--- src/rtl/axi4lite_mem_arbiter.sv ---
// Shares one AXI4-lite memory port between instruction fetch (m0, read-only) and the LSU (m1, read+write).
// Reads are round-robin arbitrated with one outstanding transaction; writes from m1 use an independent FSM.
module axi4lite_mem_arbiter #(
    parameter  int ADDR_W = 32,
    parameter  int DATA_W = 32,
    localparam int STRB_W = DATA_W / 8
) (
    input  logic              clk,
    input  logic              rst_n,
    // instruction fetch master
    input  logic              m0_arvalid,
    input  logic [ADDR_W-1:0] m0_araddr,
    output logic              m0_arready,
    output logic              m0_rvalid,
    output logic [DATA_W-1:0] m0_rdata,
    output logic [1:0]        m0_rresp,
    input  logic              m0_rready,
    // load/store master
    input  logic              m1_arvalid,
    input  logic [ADDR_W-1:0] m1_araddr,
    output logic              m1_arready,
    output logic              m1_rvalid,
    output logic [DATA_W-1:0] m1_rdata,
    output logic [1:0]        m1_rresp,
    input  logic              m1_rready,
    input  logic              m1_awvalid,
    input  logic [ADDR_W-1:0] m1_awaddr,
    output logic              m1_awready,
    input  logic              m1_wvalid,
    input  logic [DATA_W-1:0] m1_wdata,
    input  logic [STRB_W-1:0] m1_wstrb,
    output logic              m1_wready,
    output logic              m1_bvalid,
    output logic [1:0]        m1_bresp,
    input  logic              m1_bready,
    // system bus
    output logic              s_arvalid,
    output logic [ADDR_W-1:0] s_araddr,
    input  logic              s_arready,
    input  logic              s_rvalid,
    input  logic [DATA_W-1:0] s_rdata,
    input  logic [1:0]        s_rresp,
    output logic              s_rready,
    output logic              s_awvalid,
    output logic [ADDR_W-1:0] s_awaddr,
    input  logic              s_awready,
    output logic              s_wvalid,
    output logic [DATA_W-1:0] s_wdata,
    output logic [STRB_W-1:0] s_wstrb,
    input  logic              s_wready,
    input  logic              s_bvalid,
    input  logic [1:0]        s_bresp,
    output logic              s_bready
);

    localparam logic [1:0] R_IDLE = 2'd0;
    localparam logic [1:0] R_ADDR = 2'd1;
    localparam logic [1:0] R_DATA = 2'd2;

    localparam logic [1:0] W_IDLE = 2'd0;
    localparam logic [1:0] W_REQ  = 2'd1;
    localparam logic [1:0] W_RESP = 2'd2;

    logic [1:0]        rd_state_q, rd_state_d;
    logic              rd_owner_q, rd_owner_d;
    logic              last_grant_q, last_grant_d;
    logic [ADDR_W-1:0] araddr_q, araddr_d;

    logic [1:0]        wr_state_q, wr_state_d;
    logic              aw_done_q, aw_done_d;
    logic              w_done_q, w_done_d;
    logic [ADDR_W-1:0] awaddr_q, awaddr_d;
    logic [DATA_W-1:0] wdata_q, wdata_d;
    logic [STRB_W-1:0] wstrb_q, wstrb_d;

    logic grant_m0, grant_m1;
    logic rd_idle, rd_data;
    logic r_hs, aw_hs, w_hs, b_hs;
    logic wr_accept;

    // Owner/last_grant encoding: 0 = m0 (ifetch), 1 = m1 (LSU).
    assign rd_idle  = (rd_state_q == R_IDLE);
    assign rd_data  = (rd_state_q == R_DATA);
    // On a tie the master that did not win last time gets the bus, so neither starves.
    assign grant_m0 = rst_n && rd_idle && m0_arvalid && (!m1_arvalid || last_grant_q);
    assign grant_m1 = rst_n && rd_idle && m1_arvalid && (!m0_arvalid || !last_grant_q);
    assign r_hs     = rd_data && s_rvalid && s_rready;

    always_comb begin
        rd_state_d   = rd_state_q;
        rd_owner_d   = rd_owner_q;
        last_grant_d = last_grant_q;
        araddr_d     = araddr_q;
        case (rd_state_q)
            R_IDLE: begin
                if (grant_m0) begin
                    rd_owner_d = 1'b0;
                    araddr_d   = m0_araddr;
                    rd_state_d = R_ADDR;
                end else if (grant_m1) begin
                    rd_owner_d = 1'b1;
                    araddr_d   = m1_araddr;
                    rd_state_d = R_ADDR;
                end
            end
            R_ADDR: begin
                if (s_arready) rd_state_d = R_DATA;
            end
            R_DATA: begin
                if (r_hs) begin
                    last_grant_d = rd_owner_q;
                    rd_state_d   = R_IDLE;
                end
            end
            default: rd_state_d = R_IDLE;
        endcase
    end

    always_comb begin
        m0_arready = grant_m0;
        m1_arready = grant_m1;
        s_arvalid  = (rd_state_q == R_ADDR);
        s_araddr   = araddr_q;
        s_rready   = rd_data && (rd_owner_q ? m1_rready : m0_rready);
        m0_rvalid  = rd_data && !rd_owner_q && s_rvalid;
        m1_rvalid  = rd_data && rd_owner_q && s_rvalid;
        m0_rdata   = (rd_data && !rd_owner_q) ? s_rdata : '0;
        m1_rdata   = (rd_data && rd_owner_q) ? s_rdata : '0;
        m0_rresp   = (rd_data && !rd_owner_q) ? s_rresp : 2'b00;
        m1_rresp   = (rd_data && rd_owner_q) ? s_rresp : 2'b00;
    end

    // Write path accepts address and data together, then issues AW and W independently.
    assign wr_accept = rst_n && (wr_state_q == W_IDLE) && m1_awvalid && m1_wvalid;
    assign aw_hs     = s_awvalid && s_awready;
    assign w_hs      = s_wvalid && s_wready;
    assign b_hs      = (wr_state_q == W_RESP) && s_bvalid && s_bready;

    always_comb begin
        wr_state_d = wr_state_q;
        aw_done_d  = aw_done_q;
        w_done_d   = w_done_q;
        awaddr_d   = awaddr_q;
        wdata_d    = wdata_q;
        wstrb_d    = wstrb_q;
        case (wr_state_q)
            W_IDLE: begin
                if (wr_accept) begin
                    awaddr_d   = m1_awaddr;
                    wdata_d    = m1_wdata;
                    wstrb_d    = m1_wstrb;
                    aw_done_d  = 1'b0;
                    w_done_d   = 1'b0;
                    wr_state_d = W_REQ;
                end
            end
            W_REQ: begin
                if ((aw_done_q || aw_hs) && (w_done_q || w_hs)) begin
                    aw_done_d  = 1'b0;
                    w_done_d   = 1'b0;
                    wr_state_d = W_RESP;
                end else begin
                    aw_done_d = aw_done_q || aw_hs;
                    w_done_d  = w_done_q || w_hs;
                end
            end
            W_RESP: begin
                if (b_hs) wr_state_d = W_IDLE;
            end
            default: wr_state_d = W_IDLE;
        endcase
    end

    always_comb begin
        m1_awready = wr_accept;
        m1_wready  = wr_accept;
        s_awvalid  = (wr_state_q == W_REQ) && !aw_done_q;
        s_wvalid   = (wr_state_q == W_REQ) && !w_done_q;
        s_awaddr   = awaddr_q;
        s_wdata    = wdata_q;
        s_wstrb    = wstrb_q;
        s_bready   = (wr_state_q == W_RESP) && m1_bready;
        m1_bvalid  = (wr_state_q == W_RESP) && s_bvalid;
        m1_bresp   = (wr_state_q == W_RESP) ? s_bresp : 2'b00;
    end

    always_ff @(posedge clk) begin
        if (!rst_n) begin
            rd_state_q   <= R_IDLE;
            rd_owner_q   <= 1'b0;
            last_grant_q <= 1'b1;
            araddr_q     <= '0;
            wr_state_q   <= W_IDLE;
            aw_done_q    <= 1'b0;
            w_done_q     <= 1'b0;
            awaddr_q     <= '0;
            wdata_q      <= '0;
            wstrb_q      <= '0;
        end else begin
            rd_state_q   <= rd_state_d;
            rd_owner_q   <= rd_owner_d;
            last_grant_q <= last_grant_d;
            araddr_q     <= araddr_d;
            wr_state_q   <= wr_state_d;
            aw_done_q    <= aw_done_d;
            w_done_q     <= w_done_d;
            awaddr_q     <= awaddr_d;
            wdata_q      <= wdata_d;
            wstrb_q      <= wstrb_d;
        end
    end

endmodule

--- config.mk ---
export PLATFORM = asap7
export DESIGN_NAME = axi4lite_mem_arbiter
export DESIGN_NICKNAME = d
export VERILOG_FILES = /design/src/rtl/axi4lite_mem_arbiter.sv
export SDC_FILE = /design/constraint.sdc
export NUM_CORES = 1
export LEC_CHECK = 0
export BUFFER_PORTS_ARGS = -buffer_cell BUFx2_ASAP7_75t_R
export CAP_MARGIN = 20
export CORE_MARGIN = 0.5
export CORE_UTILIZATION = 47
export CORNER = TC
export CTS_BUF_LIST = BUFx8_ASAP7_75t_R
export DETAILED_ROUTE_END_ITERATION = 10
export GPL_TIMING_DRIVEN = 0
export PLACE_DENSITY = 0.91
export SYNTH_ARGS = -nofsm -noshare
export SYNTH_HDL_FRONTEND = slang
export SYNTH_SLANG_ARGS = --single-unit
--- constraint.sdc ---
# times in ps, capacitances in fF
create_clock -name clk -period 270 [get_ports clk]
set_input_delay 0 -clock clk [delete_from_list [all_inputs] [get_ports clk]]
set_output_delay 0 -clock clk [all_outputs]
set_load 10 [all_outputs]
==> metrics.txt, run 1 <==
# TYPE chip_impl_metric gauge
chip_impl_info{name="status",value="finished, final reports clean"} 1
chip_impl_metric{name="dpl.hpwl",unit="um"} 1790
chip_impl_metric{name="post_synth_xor_area_fraction",unit="%"} 0
chip_impl_metric{name="clock-sinks",unit=""} 108
chip_impl_metric{name="finalSetupTns",unit="ps"} 0
chip_impl_metric{name="syn_area_per_cell",unit="sq um"} 0.119
chip_impl_metric{name="fraction_of_the_mapped_netlist_area_in_compound_gates",unit="%"} 24.2
chip_impl_metric{name="detailroute.wirelength.m4",unit="um"} 373
chip_impl_info{name="hp-start",value="s_bvalid"} 1
chip_impl_metric{name="holdWs",unit="ps"} 3.03
chip_impl_metric{name="placedInstanceArea",unit="sq um"} 107
chip_impl_metric{name="drtAntennaViolNets",unit=""} 0
chip_impl_metric{name="floorplan.die_area",unit="sq um"} 191
chip_impl_metric{name="hold_path_depth",unit=""} 5
chip_impl_metric{name="p_leak",unit="nW"} 130
chip_impl_metric{name="floorplan.rows",unit=""} 47
chip_impl_metric{name="final_layout_size_suffix_gt1_share",unit="%"} 68.5
chip_impl_metric{name="synth_fa_ha_area_share",unit="%"} 0
chip_impl_metric{name="worstMarginPinSlew",unit="ps"} 56.3
chip_impl_info{name="critPathCaptureType",value="primary output"} 1
chip_impl_info{name="clockRootBuffer",value="BUFx8"} 1
chip_impl_metric{name="synth_cells",unit=""} 652
chip_impl_metric{name="asr_flop_ratio_synth",unit="%"} 0
chip_impl_metric{name="postSynthNetCount",unit=""} 834
chip_impl_metric{name="cts_made_buffers",unit=""} 9
chip_impl_metric{name="synth_top_area_share",unit="%"} 40.7
chip_impl_info{name="cp_slowest_cell",value="DFFHQNx1"} 1
chip_impl_info{name="worst_path_most_repeated_cell",value="BUFx6f"} 1
chip_impl_metric{name="num_vias",unit=""} 8524
chip_impl_metric{name="slowest_delay",unit="ps"} 56
chip_impl_metric{name="timing.final.max_slew_violations",unit=""} 0
chip_impl_info{name="timing.critical_path.cells",value="BUFx6f -> AND4x2 -> NAND2x2 -> INVx3 -> BUFx6f -> BUFx6f -> BUFx12f"} 1
chip_impl_metric{name="r2r_slack",unit="ps"} 7
chip_impl_metric{name="fmaxAchievable",unit="MHz"} 3730
chip_impl_info{name="startpoint_kind_of_the_worst_setup_timing_path",value="register"} 1
chip_impl_metric{name="final_net_count",unit=""} 1362
chip_impl_info{name="dominant_combinational_cell_family_by_area_after_synthesis",value="compound AO/OA/AOI/OAI gates"} 1
chip_impl_info{name="rsz0062_at_grt",value="yes"} 1
chip_impl_info{name="hold-path-endpoint",value="wr_state_q[1]"} 1
chip_impl_info{name="synth_top_flop_cell",value="DFFHQNx1"} 1
chip_impl_metric{name="clock-skew-final",unit="ps"} 4.66
chip_impl_metric{name="internal_power_summed_over_all_cells",unit="mW"} 0.863
chip_impl_metric{name="gp_routability_congestion",unit=""} 0.595
chip_impl_metric{name="utilization",unit="%"} 75.8
chip_impl_metric{name="synth.ff_latch_count",unit=""} 108
chip_impl_metric{name="cap_viol_max_count",unit=""} 0
chip_impl_metric{name="first_iter_violations",unit=""} 224
chip_impl_metric{name="place.port_buffers",unit=""} 363
chip_impl_metric{name="power_per_cell_area",unit="mW/mm^2"} 11100
chip_impl_metric{name="clock_power_share",unit="%"} 23.5
chip_impl_metric{name="timing.final.crit_share",unit="%"} 99.2
chip_impl_metric{name="grt_first_pass_wirelength",unit="um"} 3890
chip_impl_info{name="synth_most_common_cell",value="INVx1"} 1
chip_impl_info{name="tritoncts",value="done"} 1
chip_impl_metric{name="slew-limit-headroom",unit="%"} 82.4
chip_impl_metric{name="swShare",unit="%"} 36.4
chip_impl_info{name="r2r_start",value="rd_state_q[0]"} 1
chip_impl_metric{name="critical_path_peak_fanout",unit=""} 6
chip_impl_metric{name="cts.clk_slew.worst_paths",unit="ps"} 22
chip_impl_metric{name="vdd.ir_drop.worst",unit="uV"} 4730
chip_impl_metric{name="core_box_area",unit="sq um"} 162
chip_impl_metric{name="n_antenna_cell",unit=""} 0
chip_impl_metric{name="grt_start_max_net_pins",unit=""} 21
chip_impl_info{name="holdCritPathClass",value="in -> reg"} 1
chip_impl_metric{name="m3RoutedLength",unit="um"} 1300
chip_impl_metric{name="synth_simple_gate_area_share",unit="%"} 22.7
chip_impl_metric{name="globalRoute.totalOverflow",unit=""} 0
chip_impl_metric{name="wirelength",unit="um"} 2610
chip_impl_metric{name="finish_stage_setup_viols",unit=""} 0
chip_impl_metric{name="floorplan.io_pins",unit=""} 364
chip_impl_metric{name="required",unit="ps"} 270
chip_impl_metric{name="mappedNetlistArea",unit="sq um"} 77.4
chip_impl_metric{name="portion_of_total_power_attributed_to_sequential_cells",unit="%"} 39.1
chip_impl_metric{name="routedLengthm2",unit="um"} 773
chip_impl_metric{name="cts_buffer_depth",unit=""} 2
chip_impl_metric{name="die_width",unit="um"} 13.8
chip_impl_metric{name="reg2reg_depth",unit=""} 7
chip_impl_metric{name="grt_use_total",unit="%"} 15.9
chip_impl_metric{name="routed_wl_per_cell",unit="um"} 2.04
chip_impl_info{name="setup.worst_path.class",value="reg -> out"} 1
chip_impl_metric{name="layout_min_cycle_time",unit="ps"} 268
chip_impl_metric{name="insertion_delay",unit="ps"} 57
chip_impl_metric{name="die_y",unit="um"} 13.8
chip_impl_metric{name="post_dr_vias_cell",unit=""} 6.66
chip_impl_metric{name="cell_area_after_layout",unit="sq um"} 123
chip_impl_metric{name="number_of_global_route_vias_before_repair",unit=""} 8158
chip_impl_metric{name="post_synth_num_cell_types",unit=""} 23
chip_impl_info{name="reg2reg_to",value="s_araddr[29]"} 1
chip_impl_metric{name="finalHoldViolations",unit=""} 0
chip_impl_metric{name="pwr-share-comb",unit="%"} 37.4
chip_impl_info{name="synth.top_cells.by_area",value="DFFHQNx1 (41%), OA211x2 (16%), AND3x1 (8.8%)"} 1
chip_impl_info{name="largest_area_contributor_in_the_synthesized_netlist",value="DFFHQNx1"} 1
chip_impl_metric{name="cts-htree-levels",unit=""} 3
chip_impl_metric{name="switching_power",unit="mW"} 0.495
chip_impl_metric{name="synth-warning-count",unit=""} 1
chip_impl_metric{name="initial_core_utilization",unit="%"} 47.9
chip_impl_metric{name="drc",unit=""} 0
chip_impl_metric{name="cp.arrival",unit="ps"} 268
chip_impl_metric{name="synthToLayoutAreaGrowth",unit="%"} 58.2
chip_impl_info{name="synth_common_cells",value="INVx1 (109), DFFHQNx1 (108), OA211x2 (103)"} 1
chip_impl_metric{name="synth_seq_area_share",unit="%"} 40.7
chip_impl_metric{name="drtPass1Iterations",unit=""} 4
==> kinds of logic (layout without fill, tap and decap cells) <==
| family | count (synthesis) | in the layout |
|---|---|---|
| AND/OR/NAND/NOR | 196 | 196 |
| buffers and inverters | 171 | 704 |
| AO/OA/AOI/OAI | 177 | 177 |
| flip-flops | 108 | 108 |
==> power by group through the flow <==
stage                     logic, mW  registers [mW]  clock network, mW
after floorplan               0.332           0.549                  0
after global placement        0.446           0.550                  0
after detailed placement      0.448           0.550                  0
after CTS                     0.494           0.531              0.320
after global routing          0.520           0.532              0.334
final                         0.508           0.531              0.320
==> critical path, delay by kind of cell (launching register included) <==
family	cells	cell delay, ps
buffers and inverters	5	89
and+or+nand+nor	2	59
DFF	1	56
==> sequential cells by signal, summed over array words and instances (netlist names), 2 cells and up <==
signal,count
s_wdata,32
s_wstrb,4
wr_state_q,2
s_araddr,32
s_awaddr,32
rd_state_q,2
==> layer usage <==
metal  GRT usage (%)  share of wire (%)
M2              31.0                 30
M3              34.2                 50
M4              5.35                 14
M5              6.30                6.4
M6                 0                  0
M7                 0                  0
==> cells in the final DEF, fill, tap and decap left out, types with 2 or more instances in the layout <==
| cell | Yosys | routed |
|---|---|---|
| OA211x2 | 103 | 103 |
| INVx2 | 2 | 2 |
| AO32x1 | 3 | 3 |
| BUFx4f | 0 | 5 |
| AND2x2 | 40 | 39 |
| INVx4 | 0 | 4 |
| OAI21x1 | 2 | 2 |
| OR2x2 | 69 | 69 |
| NAND2x1 | 3 | 3 |
| AND3x1 | 78 | 78 |
| INVx8 | 0 | 2 |
| BUFx2 | 50 | 477 |
| INVx1 | 109 | 107 |
| BUFx6f | 4 | 7 |
| INVx3 | 0 | 2 |
| AO21x1 | 66 | 66 |
| BUFx12f | 0 | 2 |
| BUFx3 | 6 | 85 |
| DFFHQNx1 | 108 | 108 |
| BUFx8 | 0 | 9 |
==> layout make-up <==
| type | count | area, sq um |
|---|---|---|
| Fill cell | 689 | 39.2 |
| Sequential cell | 108 | 31.5 |
| Inverter | 111 | 4.97 |
| Buffer | 58 | 5.13 |
| Clock buffer | 9 | 1.57 |
| Multi-Input combinational cell | 373 | 36.4 |
| Timing Repair Buffer | 518 | 39.2 |
| Timing Repair inverter | 1 | 0.0583 |
| Tap cell | 94 | 2.74 |
| Clock inverter | 7 | 0.977 |
==> through the flow <==
stage	worst slack, ps	power (mW)	instances
floorplan	13.9	0.881	652
global route	-4.49	1.39	1279
global placement	2.70	0.995	1109
detailed placement	1.90	0.998	1109
finish	2.09	1.36	1279
CTS	-1.27	1.35	1273
==> worst max path at each step <==
stage / start / endpoint / slack (ps) / depth (start not counted)
2_1_floorplan: rd_state_q[0] / s_araddr[16] / 14 / 7
3_3_place_gp: wr_state_q[0] / s_wdata[11] / 3 / 6
3_5_place_dp: wr_state_q[0] / s_wdata[17] / 2 / 6
4_1_cts: wr_state_q[1] / m1_wready / -1 / 7
5_1_grt: wr_state_q[1] / m1_wready / -4 / 7
6_report: wr_state_q[1] / m1_wready / 2 / 7
==> timing repair <==
action,in CTS,in global routing
resized for setup,54,53
setup endpoints to repair,75,82
setup buffers,4,4
cloned,0,3
hold buffers,145,0
pin swaps,2,1
endpoints found under the hold margin,106,0
No activity file was read; power rests on OpenSTA's default activity.
==> run 2, diff against run 1 <==
CORE_MARGIN = unset   (was 0.5)
CTS_CLUSTER_DIAMETER = 20   (was unset)
HOLD_SLACK_MARGIN = 10.0   (was unset)
==> run 2 against run 1 <==
  * Sequential cell count unchanged
  * Critical path depth is 2 lower
  * Cell area grew 3.1%
  * Utilization rose by 2.0 points
  * Clock skew barely moved
  * Largest cell class unchanged
==> metrics.txt, run 2 (synthesized netlist as in run 1, its figures left out) <==
# TYPE chip_impl_metric gauge
chip_impl_metric{name="drtAntennaViolNets",unit=""} 0
chip_impl_metric{name="grt_use_total",unit="%"} 15.9
chip_impl_metric{name="timing.final.max_slew_violations",unit=""} 0
chip_impl_metric{name="final_net_count",unit=""} 1415
chip_impl_metric{name="r2r_slack",unit="ps"} 3
chip_impl_metric{name="layout_min_cycle_time",unit="ps"} 267
chip_impl_metric{name="core_box_area",unit="sq um"} 162
chip_impl_metric{name="globalRoute.totalOverflow",unit=""} 0
chip_impl_info{name="holdCritPathClass",value="in -> reg"} 1
chip_impl_info{name="cp_slowest_cell",value="DFFHQNx1"} 1
chip_impl_metric{name="cts.clk_slew.worst_paths",unit="ps"} 23
chip_impl_metric{name="floorplan.die_area",unit="sq um"} 220
chip_impl_metric{name="p_total",unit="mW"} 1.37
chip_impl_info{name="clockRootBuffer",value="BUFx8"} 1
chip_impl_info{name="tritoncts",value="done"} 1
chip_impl_metric{name="cts_buffer_depth",unit=""} 2
chip_impl_metric{name="floorplan.rows",unit=""} 47
chip_impl_info{name="worst_path_most_repeated_cell",value="BUFx3"} 1
chip_impl_metric{name="timing.final.crit_share",unit="%"} 99.0
chip_impl_metric{name="worstMarginPinSlew",unit="ps"} 58.1
chip_impl_metric{name="cts_made_buffers",unit=""} 9
chip_impl_metric{name="post_dr_vias_cell",unit=""} 6.77
chip_impl_metric{name="fmaxAchievable",unit="MHz"} 3740
chip_impl_metric{name="wirelength",unit="um"} 3000
chip_impl_metric{name="die_y",unit="um"} 14.8
chip_impl_metric{name="power_per_cell_area",unit="mW/mm^2"} 10800
chip_impl_metric{name="utilization",unit="%"} 77.8
chip_impl_metric{name="place.port_buffers",unit=""} 363
chip_impl_metric{name="clock-sinks",unit=""} 108
chip_impl_info{name="mostFrequentLayoutCells",value="BUFx2 (534), INVx1 (109), DFFHQNx1 (108)"} 1
chip_impl_metric{name="clock-skew-final",unit="ps"} 4.66
chip_impl_metric{name="critical_path_peak_fanout",unit=""} 10
chip_impl_metric{name="cp.buffers_inverters",unit=""} 3
chip_impl_metric{name="dpl.hpwl",unit="um"} 1960
chip_impl_metric{name="grt_first_pass_wirelength",unit="um"} 4480
chip_impl_metric{name="slowest_delay",unit="ps"} 61
chip_impl_metric{name="required",unit="ps"} 270
chip_impl_info{name="timing.critical_path.cells",value="BUFx3 -> AND2x4 -> BUFx3 -> AND3x1 -> BUFx2"} 1
chip_impl_metric{name="drtPass1Iterations",unit=""} 4
chip_impl_info{name="mostFrequentLayoutCell",value="BUFx2"} 1
chip_impl_metric{name="first_iter_violations",unit=""} 144
chip_impl_info{name="startpoint_kind_of_the_worst_setup_timing_path",value="register"} 1
chip_impl_metric{name="gp_routability_congestion",unit=""} 0.584
chip_impl_metric{name="number_of_global_route_vias_before_repair",unit=""} 8737
chip_impl_metric{name="slew-limit-headroom",unit="%"} 81.8
chip_impl_metric{name="cap_viol_max_count",unit=""} 0
chip_impl_info{name="largest_delay_contributor_family_on_the_critical_path",value="buffers and inverters"} 1
chip_impl_metric{name="die_width",unit="um"} 14.8
chip_impl_info{name="setup.worst_path.class",value="reg -> out"} 1
chip_impl_metric{name="cts-htree-levels",unit=""} 3
chip_impl_metric{name="final_layout_size_suffix_gt1_share",unit="%"} 69.7
chip_impl_metric{name="finalHoldViolations",unit=""} 0
chip_impl_metric{name="floorplan.io_pins",unit=""} 364
chip_impl_metric{name="cp.arrival",unit="ps"} 267
chip_impl_metric{name="num_vias",unit=""} 9014
chip_impl_metric{name="vdd.ir_drop.worst",unit="uV"} 4310
chip_impl_metric{name="initial_core_utilization",unit="%"} 47.7
chip_impl_metric{name="grt_start_max_net_pins",unit=""} 19
chip_impl_metric{name="drc",unit=""} 0
chip_impl_metric{name="routed_wl_per_cell",unit="um"} 2.25
chip_impl_info{name="status",value="finished, final reports clean"} 1
chip_impl_metric{name="n_antenna_cell",unit=""} 0
chip_impl_metric{name="insertion_delay",unit="ps"} 57
chip_impl_metric{name="synthToLayoutAreaGrowth",unit="%"} 63.1
chip_impl_metric{name="p_leak",unit="nW"} 134
chip_impl_metric{name="finish_stage_setup_viols",unit=""} 0
chip_impl_info{name="critPathCaptureType",value="primary output"} 1
run 2: cell count changes in the layout (fill, tap and decap cells not counted), sizes merged:
cell	previous run	this run
BUF	585	639
INV	118	117
run 2: worst paths after layout:
check,start,endpoint,depth (start not counted)
setup reg to reg,rd_state_q[0],s_araddr[14],8
setup / recovery,rd_state_q[0],m0_rdata[10],5
hold reg to reg,w_done_q,w_done_q,2
hold / removal,m0_araddr[25],s_araddr[25],4
run 2: stage by stage:
stage                     setup TNS, ps  instances  setup slack, ps  hold slack (ps)  area (sq um)
after floorplan                       0        652             13.9             10.8          77.4
after global placement            -8.58       1109            -1.08             30.9           107
after detailed placement          -43.7       1109            -4.64             31.6           107
after CTS                         -22.7       1325            -2.77             10.1           125
after global routing              -2.39       1332            -1.05             9.92           126
final                                 0       1332             2.77             10.9           126
run 2: worst min-delay path, delay by kind of cell:
family	cells	cell delay (ps)
compound gates	2	49
buf+inv	2	34
run 2: layout make-up:
type                       count  area, sq um
inverter                     111         4.94
fill                         640         36.1
clock buffer                   9         1.57
buffer                        60         5.57
multi-input combinational    373         36.4
clock inverter                 7        0.831
timing repair buffer         570         42.8
sequential                   108         31.5
tap                           94         2.74
run 2: power breakdown:
part           internal [mW]  switching (mW)
clock network          0.128           0.176
registers              0.520          0.0111
logic                  0.224           0.308
run 2: what timing repair did:
action,CTS,global route
pin swaps,2,1
hold buffers,194,2
setup buffers,6,5
hold endpoints to repair,106,2
setup endpoints to repair,84,99
gates cloned,0,0
gates resized for setup,57,43
run 2: routing by layer:
layer	track usage, %	wire length, um	vias to the layer above
M5	8.60	254	2
M6	0	0	0
M1	-	-	3322
M3	33.6	1450	984
M2	28.9	835	4473
M7	0	0	-
M4	6.35	458	233
==> run 3, diff against run 2 <==
MAX_ROUTING_LAYER = M5   (was unset)
==> run 3 against run 2 <==
  * Sequential share of layout area hardly changed
  * Clock power about the same
  * Largest power group unchanged
  * Cell area is essentially flat
  * Sequential cell count is the same
  * Critical endpoint is now m0_rdata[20]
  * Largest cell class unchanged
==> metrics.txt, run 3 (synthesized netlist as in run 1, its figures left out) <==
# TYPE chip_impl_metric gauge
chip_impl_metric{name="critical_path_peak_fanout",unit=""} 10
chip_impl_info{name="mostFrequentLayoutCell",value="BUFx2"} 1
chip_impl_metric{name="cts_made_buffers",unit=""} 9
chip_impl_metric{name="timing.final.max_slew_violations",unit=""} 0
chip_impl_info{name="startpoint_kind_of_the_worst_setup_timing_path",value="register"} 1
chip_impl_metric{name="grt_start_max_net_pins",unit=""} 19
chip_impl_metric{name="final_critical_path_setup_slack",unit="ps"} 4.06
chip_impl_metric{name="cp.arrival",unit="ps"} 266
chip_impl_info{name="clockRootBuffer",value="BUFx8"} 1
chip_impl_metric{name="insertion_delay",unit="ps"} 57
chip_impl_metric{name="utilization",unit="%"} 77.8
chip_impl_metric{name="synthToLayoutAreaGrowth",unit="%"} 63.2
chip_impl_metric{name="floorplan.rows",unit=""} 47
chip_impl_info{name="worst_path_most_repeated_cell",value="BUFx3"} 1
chip_impl_metric{name="required",unit="ps"} 270
chip_impl_metric{name="die_y",unit="um"} 14.8
chip_impl_metric{name="drtPass1Iterations",unit=""} 4
chip_impl_metric{name="final_layout_size_suffix_gt1_share",unit="%"} 69.7
chip_impl_metric{name="routed_wl_per_cell",unit="um"} 2.25
chip_impl_metric{name="initial_core_utilization",unit="%"} 47.7
chip_impl_info{name="setup.worst_path.class",value="reg -> out"} 1
chip_impl_metric{name="worstMarginPinSlew",unit="ps"} 58.6
chip_impl_metric{name="drtAntennaViolNets",unit=""} 0
chip_impl_metric{name="dpl.hpwl",unit="um"} 1960
chip_impl_metric{name="first_iter_violations",unit=""} 155
chip_impl_info{name="tritoncts",value="done"} 1
chip_impl_info{name="holdCritPathClass",value="in -> reg"} 1
chip_impl_metric{name="cts_buffer_depth",unit=""} 2
chip_impl_metric{name="wirelength",unit="um"} 3000
chip_impl_metric{name="power_per_cell_area",unit="mW/mm^2"} 10800
chip_impl_metric{name="clock-skew-final",unit="ps"} 4.62
chip_impl_metric{name="core_box_area",unit="sq um"} 162
chip_impl_metric{name="timing.final.crit_share",unit="%"} 98.5
chip_impl_metric{name="num_vias",unit=""} 8889
chip_impl_info{name="timing.critical_path.cells",value="BUFx3 -> AND2x4 -> BUFx3 -> AND3x1 -> BUFx2"} 1
chip_impl_info{name="cp_slowest_cell",value="DFFHQNx1"} 1
chip_impl_metric{name="n_antenna_cell",unit=""} 0
chip_impl_metric{name="p_leak",unit="nW"} 134
chip_impl_metric{name="drc",unit=""} 0
chip_impl_metric{name="finish_stage_setup_viols",unit=""} 0
chip_impl_metric{name="globalRoute.totalOverflow",unit=""} 0
chip_impl_metric{name="slew-limit-headroom",unit="%"} 81.7
chip_impl_metric{name="grt_first_pass_wirelength",unit="um"} 4490
chip_impl_metric{name="finalHoldViolations",unit=""} 0
chip_impl_metric{name="grt_use_total",unit="%"} 20.6
chip_impl_metric{name="p_total",unit="mW"} 1.37
chip_impl_metric{name="fmaxAchievable",unit="MHz"} 3760
chip_impl_metric{name="place.port_buffers",unit=""} 363
chip_impl_metric{name="cap_viol_max_count",unit=""} 0
chip_impl_metric{name="clock-sinks",unit=""} 108
chip_impl_metric{name="cts.clk_slew.worst_paths",unit="ps"} 23
chip_impl_metric{name="final_net_count",unit=""} 1416
chip_impl_metric{name="floorplan.die_area",unit="sq um"} 220
chip_impl_metric{name="fillCellCount",unit=""} 642
chip_impl_metric{name="number_of_global_route_vias_before_repair",unit=""} 8659
chip_impl_metric{name="layout_min_cycle_time",unit="ps"} 266
chip_impl_metric{name="cts-htree-levels",unit=""} 3
chip_impl_metric{name="slowest_delay",unit="ps"} 61
chip_impl_metric{name="dpl_worst_slack",unit="ps"} -4.71
chip_impl_info{name="status",value="finished, final reports clean"} 1
chip_impl_info{name="critPathCaptureType",value="primary output"} 1
chip_impl_metric{name="floorplan.io_pins",unit=""} 364
chip_impl_metric{name="post_dr_vias_cell",unit=""} 6.67
chip_impl_metric{name="die_width",unit="um"} 14.8
chip_impl_info{name="mostFrequentLayoutCells",value="BUFx2 (534), INVx1 (109), DFFHQNx1 (108)"} 1
chip_impl_metric{name="gp_routability_congestion",unit=""} 0.647
chip_impl_metric{name="vdd.ir_drop.worst",unit="uV"} 4280
run 3: changes by cell type in the layout (fill, tap and decap cells not counted):
cell	before	now
BUFx3	79	80
run 3: final timing paths:
| check | from | end | slack (ps) | cells after the start |
|---|---|---|---|---|
| hold reg to reg | w_done_q | w_done_q | 71 | 2 |
| hold / removal | m0_araddr[25] | s_araddr[25] | 11 | 4 |
| setup / recovery | rd_state_q[0] | m0_rdata[20] | 4 | 5 |
| setup reg to reg | wr_state_q[1] | s_wdata[21] | 4 | 8 |
run 3: power by group:
part | total, mW | internal, mW | switching, mW
clock network | 0.304 | 0.128 | 0.176
registers | 0.532 | 0.520 | 0.0111
logic | 0.532 | 0.224 | 0.308
total | 1.37 | 0.873 | 0.495
run 3: worst max-delay path: cells and delay by family, from the launching register on:
kind | cells | cell delay (ps)
buffers and inverters | 3 | 91
DFF | 1 | 61
and+or+nand+nor | 2 | 53
run 3: repair_timing:
item / in CTS / in global routing
hold endpoints to repair: 106 / 3
endpoints found under the setup margin: 84 / 99
pin swaps: 2 / 1
hold buffers: 194 / 3
setup buffers: 6 / 5
gates resized for setup: 57 / 44
run 3: per-layer routing:
| metal | track usage [%] | routed length (um) |
|---|---|---|
| M5 | 7.91 | 242 |
| M7 | - | 0 |
| M4 | 6.01 | 432 |
| M3 | 34.2 | 1470 |
| M2 | 29.0 | 849 |
| M6 | - | 0 |
run 3: per-stage QoR:
stage	cells	setup TNS, ps	hold slack, ps	instance area (sq um)
floorplan	652	0	10.8	77.4
detailed placement	1109	-44.4	31.6	107
global route	1333	-2.18	10.1	126
global placement	1109	-9.27	30.9	107
CTS	1325	-24.7	10.0	125
finish	1333	0	10.9	126
run 3: final cells by class:
| type | count | area, sq um | share of cell area [%] |
|---|---|---|---|
| clock buffers | 9 | 1.57 | 1.25 |
| repair buffers | 571 | 42.9 | 33.9 |
| plain buffers | 60 | 5.57 | 4.41 |
| clock inverters | 7 | 0.831 | 0.658 |
| flip-flops and latches | 108 | 31.5 | 24.9 |
| inverters | 111 | 4.94 | 3.91 |
| well taps | 94 | 2.74 | 2.17 |
| multi-input cells | 373 | 36.4 | 28.8 |
